--- src/rtl/eth_frame_loop_tx_if.sv ---
// eth_frame_loop_tx_if: one AXI-Stream channel (data, last, valid, ready).
// The same bundle carries the frame bytes, the 48-bit control words and the
// MAC-side output; W sets the data width of each instance.
interface eth_frame_loop_tx_if #(
  parameter int W = 8
);
  logic [W-1:0] tdata;
  logic         tlast;
  logic         tvalid;
  logic         tready;

  modport master (output tdata, output tlast, output tvalid, input tready);
  modport slave  (input tdata, input tlast, input tvalid, output tready);
endinterface

--- src/rtl/eth_frame_loop_tx.sv ---
// eth_frame_loop_tx: TX-domain consumer of the loop FIFO.
// Takes one control word per frame, then forwards or discards that frame.
// Forwarded frames have their L4 and IPv4 checksum bytes patched in flight.
// Runts are zero-padded up to C_MIN_FRAME_SIZE. The MAC appends the FCS.
module eth_frame_loop_tx #(
  parameter int C_MIN_FRAME_SIZE  = 60,
  parameter bit C_FORWARD_BAD_FCS = 1'b0,
  parameter int C_IP_CSUM_OFFSET  = 24
) (
  input  logic                       clk,
  input  logic                       rst_n,
  eth_frame_loop_tx_if.slave         s_axis_frame,
  eth_frame_loop_tx_if.slave         s_axis_ctl,
  eth_frame_loop_tx_if.master        m_axis,
  output logic [31:0]                frames_sent,
  output logic [31:0]                frames_dropped
);

  localparam logic [1:0] ST_IDLE    = 2'd0;
  localparam logic [1:0] ST_FORWARD = 2'd1;
  localparam logic [1:0] ST_PAD     = 2'd2;
  localparam logic [1:0] ST_DISCARD = 2'd3;

  localparam logic [15:0] MIN_LAST = 16'(C_MIN_FRAME_SIZE - 1);
  localparam logic [15:0] IP_HI    = 16'(C_IP_CSUM_OFFSET);
  localparam logic [15:0] IP_LO    = 16'(C_IP_CSUM_OFFSET + 1);

  logic [1:0]  state;
  logic [15:0] idx;
  logic [15:0] idx_inc;
  logic [15:0] ip_csum_q;
  logic [15:0] csum_val_q;
  logic [13:0] csum_pos_q;
  logic [15:0] pos_hi;
  logic [15:0] pos_lo;
  logic        run_q;
  logic        ctl_fire;
  logic        out_fire;
  logic        discard;
  logic [7:0]  base_byte;
  logic [7:0]  out_byte;

  // Handshake qualifiers and the per-frame decision taken from the incoming control word.
  // run_q keeps ctl tready low for the first cycle after reset so every ready output reads 0 in reset.
  always_comb begin
    ctl_fire = (state == ST_IDLE) && run_q && s_axis_ctl.tvalid;
    out_fire = m_axis.tvalid && m_axis.tready;
    discard  = s_axis_ctl.tdata[1] || (s_axis_ctl.tdata[0] && !C_FORWARD_BAD_FCS);
    idx_inc  = (idx == 16'hFFFF) ? idx : idx + 16'd1;
    pos_hi   = {2'b00, csum_pos_q};
    pos_lo   = {2'b00, csum_pos_q} + 16'd1;
  end

  // Checksum substitution by byte position; L4 checksum wins over the IP checksum on overlap.
  // Padding bytes go through the same path so patch offsets inside the pad still get written.
  always_comb begin
    base_byte = (state == ST_FORWARD) ? s_axis_frame.tdata : 8'h00;
    out_byte  = base_byte;
    if (csum_pos_q != 14'd0) begin
      if (idx == pos_hi) begin
        out_byte = csum_val_q[15:8];
      end else if (idx == pos_lo) begin
        out_byte = csum_val_q[7:0];
      end else if (idx == IP_HI) begin
        out_byte = ip_csum_q[15:8];
      end else if (idx == IP_LO) begin
        out_byte = ip_csum_q[7:0];
      end
    end
  end

  // Output and ready steering per state; forwarding is a zero-latency pass-through.
  always_comb begin
    s_axis_ctl.tready   = (state == ST_IDLE) && run_q;
    s_axis_frame.tready = 1'b0;
    m_axis.tvalid       = 1'b0;
    m_axis.tlast        = 1'b0;
    m_axis.tdata        = 8'h00;
    case (state)
      ST_FORWARD: begin
        s_axis_frame.tready = m_axis.tready;
        m_axis.tvalid       = s_axis_frame.tvalid;
        m_axis.tlast        = s_axis_frame.tlast && (idx >= MIN_LAST);
        m_axis.tdata        = out_byte;
      end
      ST_PAD: begin
        m_axis.tvalid = 1'b1;
        m_axis.tlast  = (idx == MIN_LAST);
        m_axis.tdata  = out_byte;
      end
      ST_DISCARD: begin
        s_axis_frame.tready = 1'b1;
      end
      default: begin
      end
    endcase
  end

  // Frame FSM, byte counter, latched control fields and the frame counters.
  always_ff @(posedge clk) begin
    if (!rst_n) begin
      state          <= ST_IDLE;
      idx            <= 16'd0;
      ip_csum_q      <= 16'd0;
      csum_val_q     <= 16'd0;
      csum_pos_q     <= 14'd0;
      run_q          <= 1'b0;
      frames_sent    <= 32'd0;
      frames_dropped <= 32'd0;
    end else begin
      run_q <= 1'b1;
      case (state)
        ST_IDLE: begin
          if (ctl_fire) begin
            ip_csum_q  <= s_axis_ctl.tdata[47:32];
            csum_val_q <= s_axis_ctl.tdata[31:16];
            csum_pos_q <= s_axis_ctl.tdata[15:2];
            idx        <= 16'd0;
            state      <= discard ? ST_DISCARD : ST_FORWARD;
          end
        end
        ST_FORWARD: begin
          if (out_fire) begin
            idx <= idx_inc;
            if (s_axis_frame.tlast) begin
              if (idx >= MIN_LAST) begin
                frames_sent <= frames_sent + 32'd1;
                state       <= ST_IDLE;
              end else begin
                state <= ST_PAD;
              end
            end
          end
        end
        ST_PAD: begin
          if (out_fire) begin
            idx <= idx_inc;
            if (idx == MIN_LAST) begin
              frames_sent <= frames_sent + 32'd1;
              state       <= ST_IDLE;
            end
          end
        end
        ST_DISCARD: begin
          if (s_axis_frame.tvalid && s_axis_frame.tlast) begin
            frames_dropped <= frames_dropped + 32'd1;
            state          <= ST_IDLE;
          end
        end
        default: state <= ST_IDLE;
      endcase
    end
  end

endmodule

--- src/flat_wrapper.sv ---
// flat-port wrapper written by rule: the top's interface ports become plain ports
module eth_frame_loop_tx_flat 
#(
  parameter int C_MIN_FRAME_SIZE  = 60,
  parameter bit C_FORWARD_BAD_FCS = 1'b0,
  parameter int C_IP_CSUM_OFFSET  = 24
)
  (clk, rst_n, frames_sent, frames_dropped, s_axis_frame_tdata, s_axis_frame_tlast, s_axis_frame_tvalid, s_axis_frame_tready, s_axis_ctl_tdata, s_axis_ctl_tlast, s_axis_ctl_tvalid, s_axis_ctl_tready, m_axis_tdata, m_axis_tlast, m_axis_tvalid, m_axis_tready);
  eth_frame_loop_tx_if #(.W(8)) s_axis_frame_i ();
  eth_frame_loop_tx_if #(.W(48)) s_axis_ctl_i ();
  eth_frame_loop_tx_if #(.W(8)) m_axis_i ();
  input  logic clk;
  input  logic rst_n;
  output logic [31:0] frames_sent;
  output logic [31:0] frames_dropped;
  input wire logic [$bits(s_axis_frame_i.tdata)-1:0] s_axis_frame_tdata;
  input wire logic [$bits(s_axis_frame_i.tlast)-1:0] s_axis_frame_tlast;
  input wire logic [$bits(s_axis_frame_i.tvalid)-1:0] s_axis_frame_tvalid;
  output wire logic [$bits(s_axis_frame_i.tready)-1:0] s_axis_frame_tready;
  input wire logic [$bits(s_axis_ctl_i.tdata)-1:0] s_axis_ctl_tdata;
  input wire logic [$bits(s_axis_ctl_i.tlast)-1:0] s_axis_ctl_tlast;
  input wire logic [$bits(s_axis_ctl_i.tvalid)-1:0] s_axis_ctl_tvalid;
  output wire logic [$bits(s_axis_ctl_i.tready)-1:0] s_axis_ctl_tready;
  output wire logic [$bits(m_axis_i.tdata)-1:0] m_axis_tdata;
  output wire logic [$bits(m_axis_i.tlast)-1:0] m_axis_tlast;
  output wire logic [$bits(m_axis_i.tvalid)-1:0] m_axis_tvalid;
  input wire logic [$bits(m_axis_i.tready)-1:0] m_axis_tready;
  assign s_axis_frame_i.tdata = s_axis_frame_tdata;
  assign s_axis_frame_i.tlast = s_axis_frame_tlast;
  assign s_axis_frame_i.tvalid = s_axis_frame_tvalid;
  assign s_axis_frame_tready = s_axis_frame_i.tready;
  assign s_axis_ctl_i.tdata = s_axis_ctl_tdata;
  assign s_axis_ctl_i.tlast = s_axis_ctl_tlast;
  assign s_axis_ctl_i.tvalid = s_axis_ctl_tvalid;
  assign s_axis_ctl_tready = s_axis_ctl_i.tready;
  assign m_axis_tdata = m_axis_i.tdata;
  assign m_axis_tlast = m_axis_i.tlast;
  assign m_axis_tvalid = m_axis_i.tvalid;
  assign m_axis_i.tready = m_axis_tready;
  eth_frame_loop_tx #(.C_MIN_FRAME_SIZE(C_MIN_FRAME_SIZE), .C_FORWARD_BAD_FCS(C_FORWARD_BAD_FCS), .C_IP_CSUM_OFFSET(C_IP_CSUM_OFFSET)) u_core (.clk(clk), .rst_n(rst_n), .s_axis_frame(s_axis_frame_i), .s_axis_ctl(s_axis_ctl_i), .m_axis(m_axis_i), .frames_sent(frames_sent), .frames_dropped(frames_dropped));
endmodule
--- config.mk ---
export PLATFORM = asap7
export DESIGN_NAME = eth_frame_loop_tx_flat
export DESIGN_NICKNAME = d
export VERILOG_FILES = /design/src/rtl/eth_frame_loop_tx_if.sv /design/src/rtl/eth_frame_loop_tx.sv /design/src/flat_wrapper.sv
export SDC_FILE = /design/constraint.sdc
export NUM_CORES = 1
export LEC_CHECK = 0
export BUFFER_PORTS_ARGS = -buffer_cell BUFx2_ASAP7_75t_R
export CELL_PAD_IN_SITES_DETAIL_PLACEMENT = 2
export CELL_PAD_IN_SITES_GLOBAL_PLACEMENT = 2
export CORE_MARGIN = 1
export CORE_UTILIZATION = 33
export CORNER = BC
export CTS_CLUSTER_SIZE = 8
export DETAILED_ROUTE_END_ITERATION = 8
export PLACE_DENSITY = 0.76
export SLEW_MARGIN = 20
export SYNTH_ARGS = -nofsm -noshare
export SYNTH_HDL_FRONTEND = slang
export SYNTH_SLANG_ARGS = --single-unit
--- constraint.sdc ---
# times in ps, capacitances in fF
create_clock -name clk -period 320 [get_ports clk]
set_input_delay 80 -clock clk [delete_from_list [all_inputs] [get_ports clk]]
set_output_delay 80 -clock clk [all_outputs]
set_load 1 [all_outputs]
==> reports/results.ini, run 1 <==
[placed_design]
io_buffers = 137
dpl.cell_count = 1143
pre_cts_slack_ps = -8.834
gp_congestion = 0.5484
dp_hpwl_um = 2034

[detailed_routing]
dr_wl_m3_um = 1285
m4_length_um = 172
m2_length_um = 1162
via_count = 8315
totalWireLength_um = 2714
via_per_inst = 7.035
dr.first_iter.drc_count = 174
route.detailed.drc = 0
final_antenna_net_count = 0
wl_per_cell_um = 2.296
firstDrtPassIters = 3

[yosys]
yosys.cell_count.top_type = DFFHQNx1
synth_common_cells = DFFHQNx1, INVx1, NAND2x1
syn_nets = 928
synth_top_cell_by_area = DFFHQNx1
syn_area_um2 = 106.0
netlist_top_cells_area = DFFHQNx1, OA211x2, NAND2x1
yosys_warnings = 1
ys_seq_elements = 129
ys_types = 34
synthCells = 865
ys_async_sr_fraction = 0
synth_top_area_share = 0.3550
ys_seq_area_frac = 0.3550
avgSynthCellArea_um2 = 0.1225
ys.flop_type = DFFHQNx1

[clocking]
h-tree-depth = 4
clock_latency_ps = 64
clock_path_buffers = 2
path_clk_slew_ps = 12
cts_buffers = 17
cts_tree = built
clock_sinks = 129
clock-root-buffer = BUFx4

[setup_path]
cpMostUsedCell = BUFx6f
reg2reg_depth = 7
critPathLaunchType = flip-flop
worstSetupPathType = reg2out
critical-path-slowest-cell = DFFHQNx1
rr_endpoint = u_core.frames_sent[31]
cp_top_family = simple AND/OR/NAND/NOR gates
crit_required_ps = 240
arrival_ps = 313
regToRegStartpoint = u_core.frames_sent[11]
cp_max_fo = 8
rrSetupSlack_ps = 26
cpPeakStageDelay_ps = 38
critPathBufInv = 3
end_kind = primary output
path_cells = OR4x1, BUFx6f, OR3x1, XOR2x2, OR5x1, BUFx6f, NOR3x2, OA21x2, AND3x1, BUFx3

[sta]
fin_crit_sh = 1.227
clock_skew_ps = 4.160
rsz0062_at_grt = yes
tns_ps = -571.6
finalHoldViolations = 0
setup_ws_ps = -72.63
drv_slew = 0
period_needed_ps = 392.6
holdWs_ps = 36.55
slew-limit-headroom = 0.5954
tightest_slew_ps = 129.5
fmax_mhz = 2547
setup_viol = 8

[grt]
use_m4 = 0.03154
m3_usage = 0.1674
track_usage = 0.08443
grt_max_degree = 77
use_m2 = 0.1908
grt_pass1_vias = 8465
grt_pass1_wl_um = 4238
grt_overflow = 0
top_usage_layer = M2

[floorplanning]
die_h_um = 19.92
num_io_pins = 139
rows = 66
die_area_um2 = 396.8
core_um2 = 318.5
die_w_um = 19.92
start_util = 0.3327

[power]
p_int_w = 0.001389
p_leak_nw = 90.69
pwr-share-seq = 0.353
power_frac_comb = 0.284
power.density_nw_per_um2 = 15050
switching_share = 0.2815
max-vdd-ir-drop_uv = 5003
power_w = 0.001933
pwr-share-clk = 0.363
net-switching-power_w = 0.0005442

[worst_hold_path]
whs_path_depth = 2
hold_end = u_core.ip_csum_q[6]
worstHoldStart = s_axis_ctl_tdata[38]
min-delay-path-class = in2reg

[layout]
area_growth_pct = 21.23
diodes = 0
layout.cells.non_filler = 1182
drive_gt1_frac = 0.4371
fillers = 2019
fin_nets = 1100

[job]
cap_violations = 0

[outcome]
outcome = finished with violations
violations = setup timing

state kept, by name, summed over array words and instances (netlist names):
register               count
u_core.csum_val_q         16
u_core.frames_dropped     32
u_core.run_q               1
u_core.frames_sent        32
u_core.csum_pos_q         14
u_core.idx                16
u_core.state               2
u_core.ip_csum_q          16
worst register-to-register path, stage by stage, from the launching register on:
cell and delay (ps):
DFFHQNx1 44, OR5x1 46, OR5x1 39, OR4x1 28, OR4x1 34, OR4x1 51
OA211x2 31, OR2x2 17
final cells by class:
cell class | count | area [µm²] | share of cell area
Clock buffer | 27 | 4.986 | 0.03882
Clock inverter | 5 | 0.4374 | 0.003405
Inverter | 100 | 4.389 | 0.03416
Multi-Input combinational cell | 578 | 59.87 | 0.4660
Sequential cell | 129 | 37.62 | 0.2928
Tap cell | 132 | 3.849 | 0.02996
Timing Repair Buffer | 211 | 17.32 | 0.1348
cells by family (layout without fill, tap and decap cells):
kind of cell / Yosys count / count (layout) / share of synthesized area
buffers and inverters: 158 / 343 / 0.08255
xor gates and xnor gates: 41 / 41 / 0.06247
AOI/OAI and AO/OA: 182 / 182 / 0.1895
DFF: 129 / 129 / 0.3550
and+or+nand+nor: 355 / 355 / 0.3105
power groups by stage:
stage               logic, W  registers, W  clock network (W)
detailed placement  0.000538      0.000701                  0
global route        0.000572      0.000684           0.000730
global placement    0.000534      0.000701                  0
CTS                 0.000545      0.000683           0.000710
finish              0.000549      0.000683           0.000702
floorplan           0.000427      0.000698                  0
worst max path at each step:
stage / startpoint / end / slack, ps / cells past startpoint
2_1_floorplan: u_core.csum_pos_q[1] / m_axis_tdata[0] / 2 / 9
3_3_place_gp: u_core.csum_pos_q[3] / m_axis_tdata[7] / -8 / 10
3_5_place_dp: u_core.csum_pos_q[2] / m_axis_tdata[7] / -9 / 10
4_1_cts: u_core.csum_pos_q[0] / m_axis_tdata[7] / -77 / 10
5_1_grt: u_core.csum_pos_q[5] / m_axis_tdata[1] / -82 / 9
6_report: u_core.csum_pos_q[2] / m_axis_tdata[7] / -73 / 10
layer usage:
| metal | vias up | part of all wire |
|---|---|---|
| M3 | 269 | 0.47 |
| M2 | 4612 | 0.43 |
| M5 | 0 | 0.034 |
| M1 | 3342 | - |
| M7 | - | 0 |
| M6 | 0 | 0 |
| M4 | 92 | 0.063 |
repair_timing:
action                     4_1_cts  5_1_grt
setup buffers                    2        4
hold buffers                     0        0
pin swaps                        8       11
setup endpoints to repair        8        9
gates cloned                     1        0
gates resized for setup          8        2
through the flow:
stage,area [µm²],util
floorplan,106.2,-
global placement,122.2,0.3836
detailed placement,122.2,0.3836
CTS,128.0,0.4020
global route,128.5,0.4033
finish,128.5,0.4033
cell usage in the layout, fill, tap and decap left out, types with 2 or more instances in the layout:
cell type  netlist  final
XNOR2x1          3      3
XNOR2x2         34     34
OA211x2         73     73
INVx1           99     99
AND2x2          33     33
AO22x1           3      3
OR4x1           37     37
XOR2x2           4      4
OR5x1           20     20
NOR2x1          25     24
BUFx4f           0      2
BUFx12           0      5
BUFx10           0     16
INVx3            0      3
OR3x1           51     51
AND3x1          60     60
BUFx3            4     68
BUFx6f           1     13
NAND3x1          3      3
NAND2x1         82     81
OAI21x1         22     22
BUFx2           53    133
AOI21x1          5      5
OR2x2           25     25
AND4x1          12     11
NOR3x1           3      2
DFFHQNx1       129    129
AO21x1          33     33
AND5x1           4      4
OA21x2          39     39
No activity file was read; power rests on OpenSTA's default activity.
==> inputs of run 2 (changes only) <==
PLACE_DENSITY = default   (was 0.76)
PLACE_DENSITY_LB_ADDON = 0.15   (was default)
==> run 2 against run 1 <==
  * Fmax fell by 0.97%
  * Clock skew increased by 1.0 ps
  * Critical path depth unchanged
  * First-iteration DRC count fell by 21%
  * Sequential power about the same
  * Largest cell class unchanged
  * Worst hold slack got worse by 0.26 ps
  * Sequential share of layout area decreased by 0.13 points
  * Register-to-register slack lost 9 ps
  * Cell area increased by 0.45%
  * The run still ends with setup timing unresolved
  * Utilization rose by 0.18 points
  * Flip-flop and latch count unchanged
==> reports/results.ini, run 2 (synthesis gave the netlist of run 1 again) <==
[outcome]
outcome = finished with violations
violations = setup timing

[sta]
drv_slew = 0
fmax_mhz = 2522
fin_crit_sh = 1.239
tightest_slew_ps = 84.94
clock_skew_ps = 5.197
holdWs_ps = 36.29
setup_ws_ps = -76.46
period_needed_ps = 396.5
setup_viol = 8
slew-limit-headroom = 0.7346
finalHoldViolations = 0
rsz0062_at_grt = yes

[layout]
area_growth_pct = 21.78
regArea_um2 = 37.62
reg_top3 = u_core.frames_dropped: 32 flops, u_core.frames_sent: 32 flops
final_area_um2 = 129.0
fillers = 2030
fin_nets = 1102
diodes = 0
multi_input_area_um2 = 59.79
final_cell_mix = BUFx2, DFFHQNx1, INVx1, NAND2x1, OA211x2
layout_commonest_cell = BUFx2
drive_gt1_frac = 0.4358

[detailed_routing]
wl_per_cell_um = 2.307
m2_length_um = 1182
totalWireLength_um = 2729
via_count = 8317
m4_length_um = 179
route.detailed.drc = 0
dr_wl_m3_um = 1270
dr.first_iter.drc_count = 138
firstDrtPassIters = 3
final_antenna_net_count = 0
via_per_inst = 7.030

[setup_path]
path_cells = BUFx6f, XNOR2x2, OR3x1, AO22x1, OR5x1, BUFx6f, NOR3x2, OA21x2, AND3x1, BUFx3
end_kind = primary output
critPathBufInv = 3
cp_top_family = simple AND/OR/NAND/NOR gates
worstSetupPathType = reg2out
cpMostUsedCell = BUFx6f
regToRegStartpoint = u_core.idx[2]
cp_max_fo = 8
arrival_ps = 316
crit_required_ps = 240
critical-path-slowest-cell = DFFHQNx1
cpPeakStageDelay_ps = 46
cp-startpoint = u_core.csum_pos_q[5]
critPathLaunchType = flip-flop

[clocking]
holdBufCountCts = 0
clock_path_buffers = 2
cts_buffers = 17
h-tree-depth = 4
clock-root-buffer = BUFx4
cts_tree = built
path_clk_slew_ps = 12
clock_latency_ps = 65
clock_sinks = 129

[power]
power.density_nw_per_um2 = 15230
max-vdd-ir-drop_uv = 4173
p_leak_nw = 91.11
power_w = 0.001965

[placed_design]
dp_hpwl_um = 2037
gp_congestion = 0.5722
placed_area_um2 = 122.6
io_buffers = 137
pre_cts_slack_ps = -10.65

[grt]
grt_overflow = 0
track_usage = 0.08447
grt_pass1_vias = 8329
grt_pass1_wl_um = 4185
grt_max_degree = 47

[job]
cap_violations = 0

[floorplanning]
start_util = 0.3327
die_area_um2 = 396.8
die_w_um = 19.92
num_io_pins = 139
rows = 66
die_h_um = 19.92
core_um2 = 318.5

[worst_hold_path]
min-delay-path-class = in2reg
worstHoldStart = s_axis_ctl_tdata[30]

==> run 2: cell types whose count changed in the layout (fill, tap and decap cells not counted), sizes merged <==
cell     previous run  this run
INV               105       107
CKINVDC             0         1
BUF               238       236
==> run 2: repair_timing <==
item                                    CTS  global route
pin swaps                                 8             3
endpoints found under the hold margin     0             0
setup buffers                             3             1
gates cloned                              1             0
gates resized for setup                   9             0
endpoints found under the setup margin    8             8
==> run 2: worst register-to-register path, delay by kind of cell, from the launching register on <==
family / cells / stage delay (ps)
flip-flops: 1 / 46
AND/OR/NAND/NOR: 5 / 176
AO/OA/AOI/OAI: 2 / 52
buffers and inverters: 1 / 22
==> run 2: path summary, 6_finish.rpt <==
| check | to | slack [ps] | cells past startpoint |
|---|---|---|---|
| max | m_axis_tdata[7] | -76 | 10 |
| min | u_core.csum_val_q[14] | 36 | 2 |
| max reg2reg | u_core.idx[6] | 17 | 8 |
| min reg2reg | u_core.frames_dropped[12] | 40 | 1 |
==> run 2: cell type report <==
type	instances	share of cell area
timing repair buffer	213	0.1358
multi-input combinational	578	0.4633
sequential	129	0.2915
inverter	100	0.03401
clock buffer	23	0.03830
tap	132	0.02983
clock inverter	8	0.007231
==> run 2: power by group <==
group / switching [W] / leakage (nW) / internal, W
combinational: 0.000256 / 64.6 / 0.000294
clock: 0.000281 / 5.30 / 0.000452
sequential: 0.0000228 / 21.2 / 0.000660
total: 0.000560 / 91.1 / 0.00141
==> run 2: per-stage QoR <==
stage | util | std cells | TNS [ps]
6_report | 0.4052 | 1183 | -596.9
5_1_grt | 0.4052 | 1183 | -698.0
4_1_cts | 0.4049 | 1182 | -629.0
3_5_place_dp | 0.3849 | 1147 | -63.62
3_3_place_gp | 0.3849 | 1147 | -60.95
2_1_floorplan | - | 865 | 0
==> run 2: metal layers <==
| metal | vias up | part of all wire | track usage |
|---|---|---|---|
| M7 | - | 0 | 0 |
| M6 | 0 | 0 | 0 |
| M2 | 4564 | 0.43 | 0.1912 |
| M5 | 2 | 0.035 | 0.02156 |
| M3 | 309 | 0.47 | 0.1644 |
| M4 | 96 | 0.066 | 0.03524 |
| M1 | 3346 | - | - |
==> inputs of run 3 (changes only) <==
RECOVER_POWER = 100   (was default)
==> run 3 against run 2 <==
  * Die area unchanged
  * Non-clock buffer count did not move
  * Sequential share of layout area grew 0.093 points
  * The flow still finishes with violations (setup timing)
  * Cell area shrank 0.32%
  * Sequential power hardly changed
  * Register-to-register slack worse by 12 ps
  * Power hardly changed
  * Worst setup slack better by 0.22 ps
  * Flip-flop and latch count stayed put
  * Critical endpoint unchanged
==> reports/results.ini, run 3 (synthesis gave the netlist of run 1 again) <==
[clocking]
path_clk_slew_ps = 12
cts_tree = built
cts_buffers = 17
clock-root-buffer = BUFx4
clock_latency_ps = 65
clock_path_buffers = 2
h-tree-depth = 4
clock_sinks = 129

[floorplanning]
die_h_um = 19.92
rows = 66
start_util = 0.3327
die_w_um = 19.92
core_um2 = 318.5
die_area_um2 = 396.8
num_io_pins = 139

[sta]
rsz0062_at_grt = yes
fmax_mhz = 2524
period_needed_ps = 396.2
drv_slew = 0
tightest_slew_ps = 145.7
tns_ps = -595.6
fin_crit_sh = 1.238
setup_viol = 8
setup_ws_ps = -76.25
clock_skew_ps = 5.331
finalHoldViolations = 0
slew-limit-headroom = 0.5447

[layout]
final_cell_mix = BUFx2, DFFHQNx1, INVx1, NAND2x1, OA211x2
diodes = 0
reg_top3 = u_core.frames_dropped: 32 flops, u_core.frames_sent: 32 flops
layout.cells.non_filler = 1183
layout_commonest_cell = BUFx2
fin_nets = 1102
regArea_um2 = 37.62
area_growth_pct = 21.40
multi_input_area_um2 = 59.73
fillers = 2032
post-route-util = 0.4039
drive_gt1_frac = 0.4348

[setup_path]
crit_required_ps = 240
critPathLaunchType = flip-flop
end_kind = primary output
cp_max_fo = 8
arrival_ps = 316
worstSetupPathType = reg2out

[power]
pwr-share-seq = 0.347
power_frac_comb = 0.280
max-vdd-ir-drop_uv = 4173
switching_share = 0.2847
power.density_nw_per_um2 = 15260
p_int_w = 0.001404
pwr-share-clk = 0.373
power_w = 0.001964
p_leak_nw = 90.05
net-switching-power_w = 0.0005591

[detailed_routing]
route.detailed.drc = 0
via_count = 8318
firstDrtPassIters = 3
via_per_inst = 7.031
m4_length_um = 180
dr.first_iter.drc_count = 143
final_antenna_net_count = 0
dr_wl_m3_um = 1270
totalWireLength_um = 2728
m2_length_um = 1180
wl_per_cell_um = 2.306

[grt]
m3_usage = 0.1644
grt_overflow = 0
grt_pass1_wl_um = 4185
track_usage = 0.08447
use_m4 = 0.03524
use_m2 = 0.1912
grt_max_degree = 47
grt_pass1_vias = 8329
top_usage_layer = M2

[placed_design]
io_buffers = 137
dpl.cell_count = 1147
pre_cts_slack_ps = -10.65
gp_congestion = 0.5722
dp_hpwl_um = 2037

[job]
cap_violations = 0

[outcome]
violations = setup timing
outcome = finished with violations

[worst_hold_path]
min-delay-path-class = in2reg

[run 3: path summary, 6_finish.rpt]
path	endpoint	cells after the start	slack (ps)	startpoint
setup / recovery	m_axis_tdata[7]	10	-76	u_core.csum_pos_q[5]
hold / removal	u_core.csum_val_q[14]	2	36	s_axis_ctl_tdata[30]
setup reg to reg	u_core.ip_csum_q[12]	7	5	u_core.state[0]
hold reg to reg	u_core.frames_dropped[12]	1	40	u_core.frames_dropped[12]
[run 3: power by group through the flow]
stage | registers [W] | clock network, W | logic (W)
2_1_floorplan | 0.000698 | 0 | 0.000427
3_3_place_gp | 0.000701 | 0 | 0.000542
3_5_place_dp | 0.000701 | 0 | 0.000544
4_1_cts | 0.000683 | 0.000743 | 0.000554
5_1_grt | 0.000684 | 0.000763 | 0.000573
6_report | 0.000682 | 0.000733 | 0.000549
[run 3: per-stage QoR]
stage | cell area, µm² | hold WS (ps)
finish | 128.6 | 36.27
CTS | 129.0 | 32.50
floorplan | 106.2 | 37.38
global placement | 122.6 | 40.57
global route | 128.6 | 31.07
detailed placement | 122.6 | 40.60
[run 3: repair_timing]
action,4_1_cts,5_1_grt
pin swaps,8,3
hold buffers,0,0
setup buffers,3,1
gates cloned,1,0
endpoints found under the setup margin,8,8
resized for setup,9,0
[run 3: layout make-up]
class | count | share of cell area
multi-input cells | 578 | 0.4644
clock inverters | 8 | 0.007254
clock buffers | 23 | 0.03842
well taps | 132 | 0.02992
inverters | 100 | 0.03412
repair buffers | 213 | 0.1335
flip-flops and latches | 129 | 0.2924
[run 3: metal layers]
layer | vias up | part of all wire
M7 | - | 0
M6 | 0 | 0
M5 | 2 | 0.035
M4 | 96 | 0.066
M3 | 304 | 0.47
M2 | 4570 | 0.43
M1 | 3346 | -
[run 3: critical path: stages (launching register included)]
cell and delay [ps]:
DFFHQNx1 46, BUFx6f 16, XNOR2x2 25, OR3x1 20, AO22x1 18, OR5x1 39
BUFx6f 19, NOR3x2 15, OA21x2 20, AND3x1 19, BUFx3 14
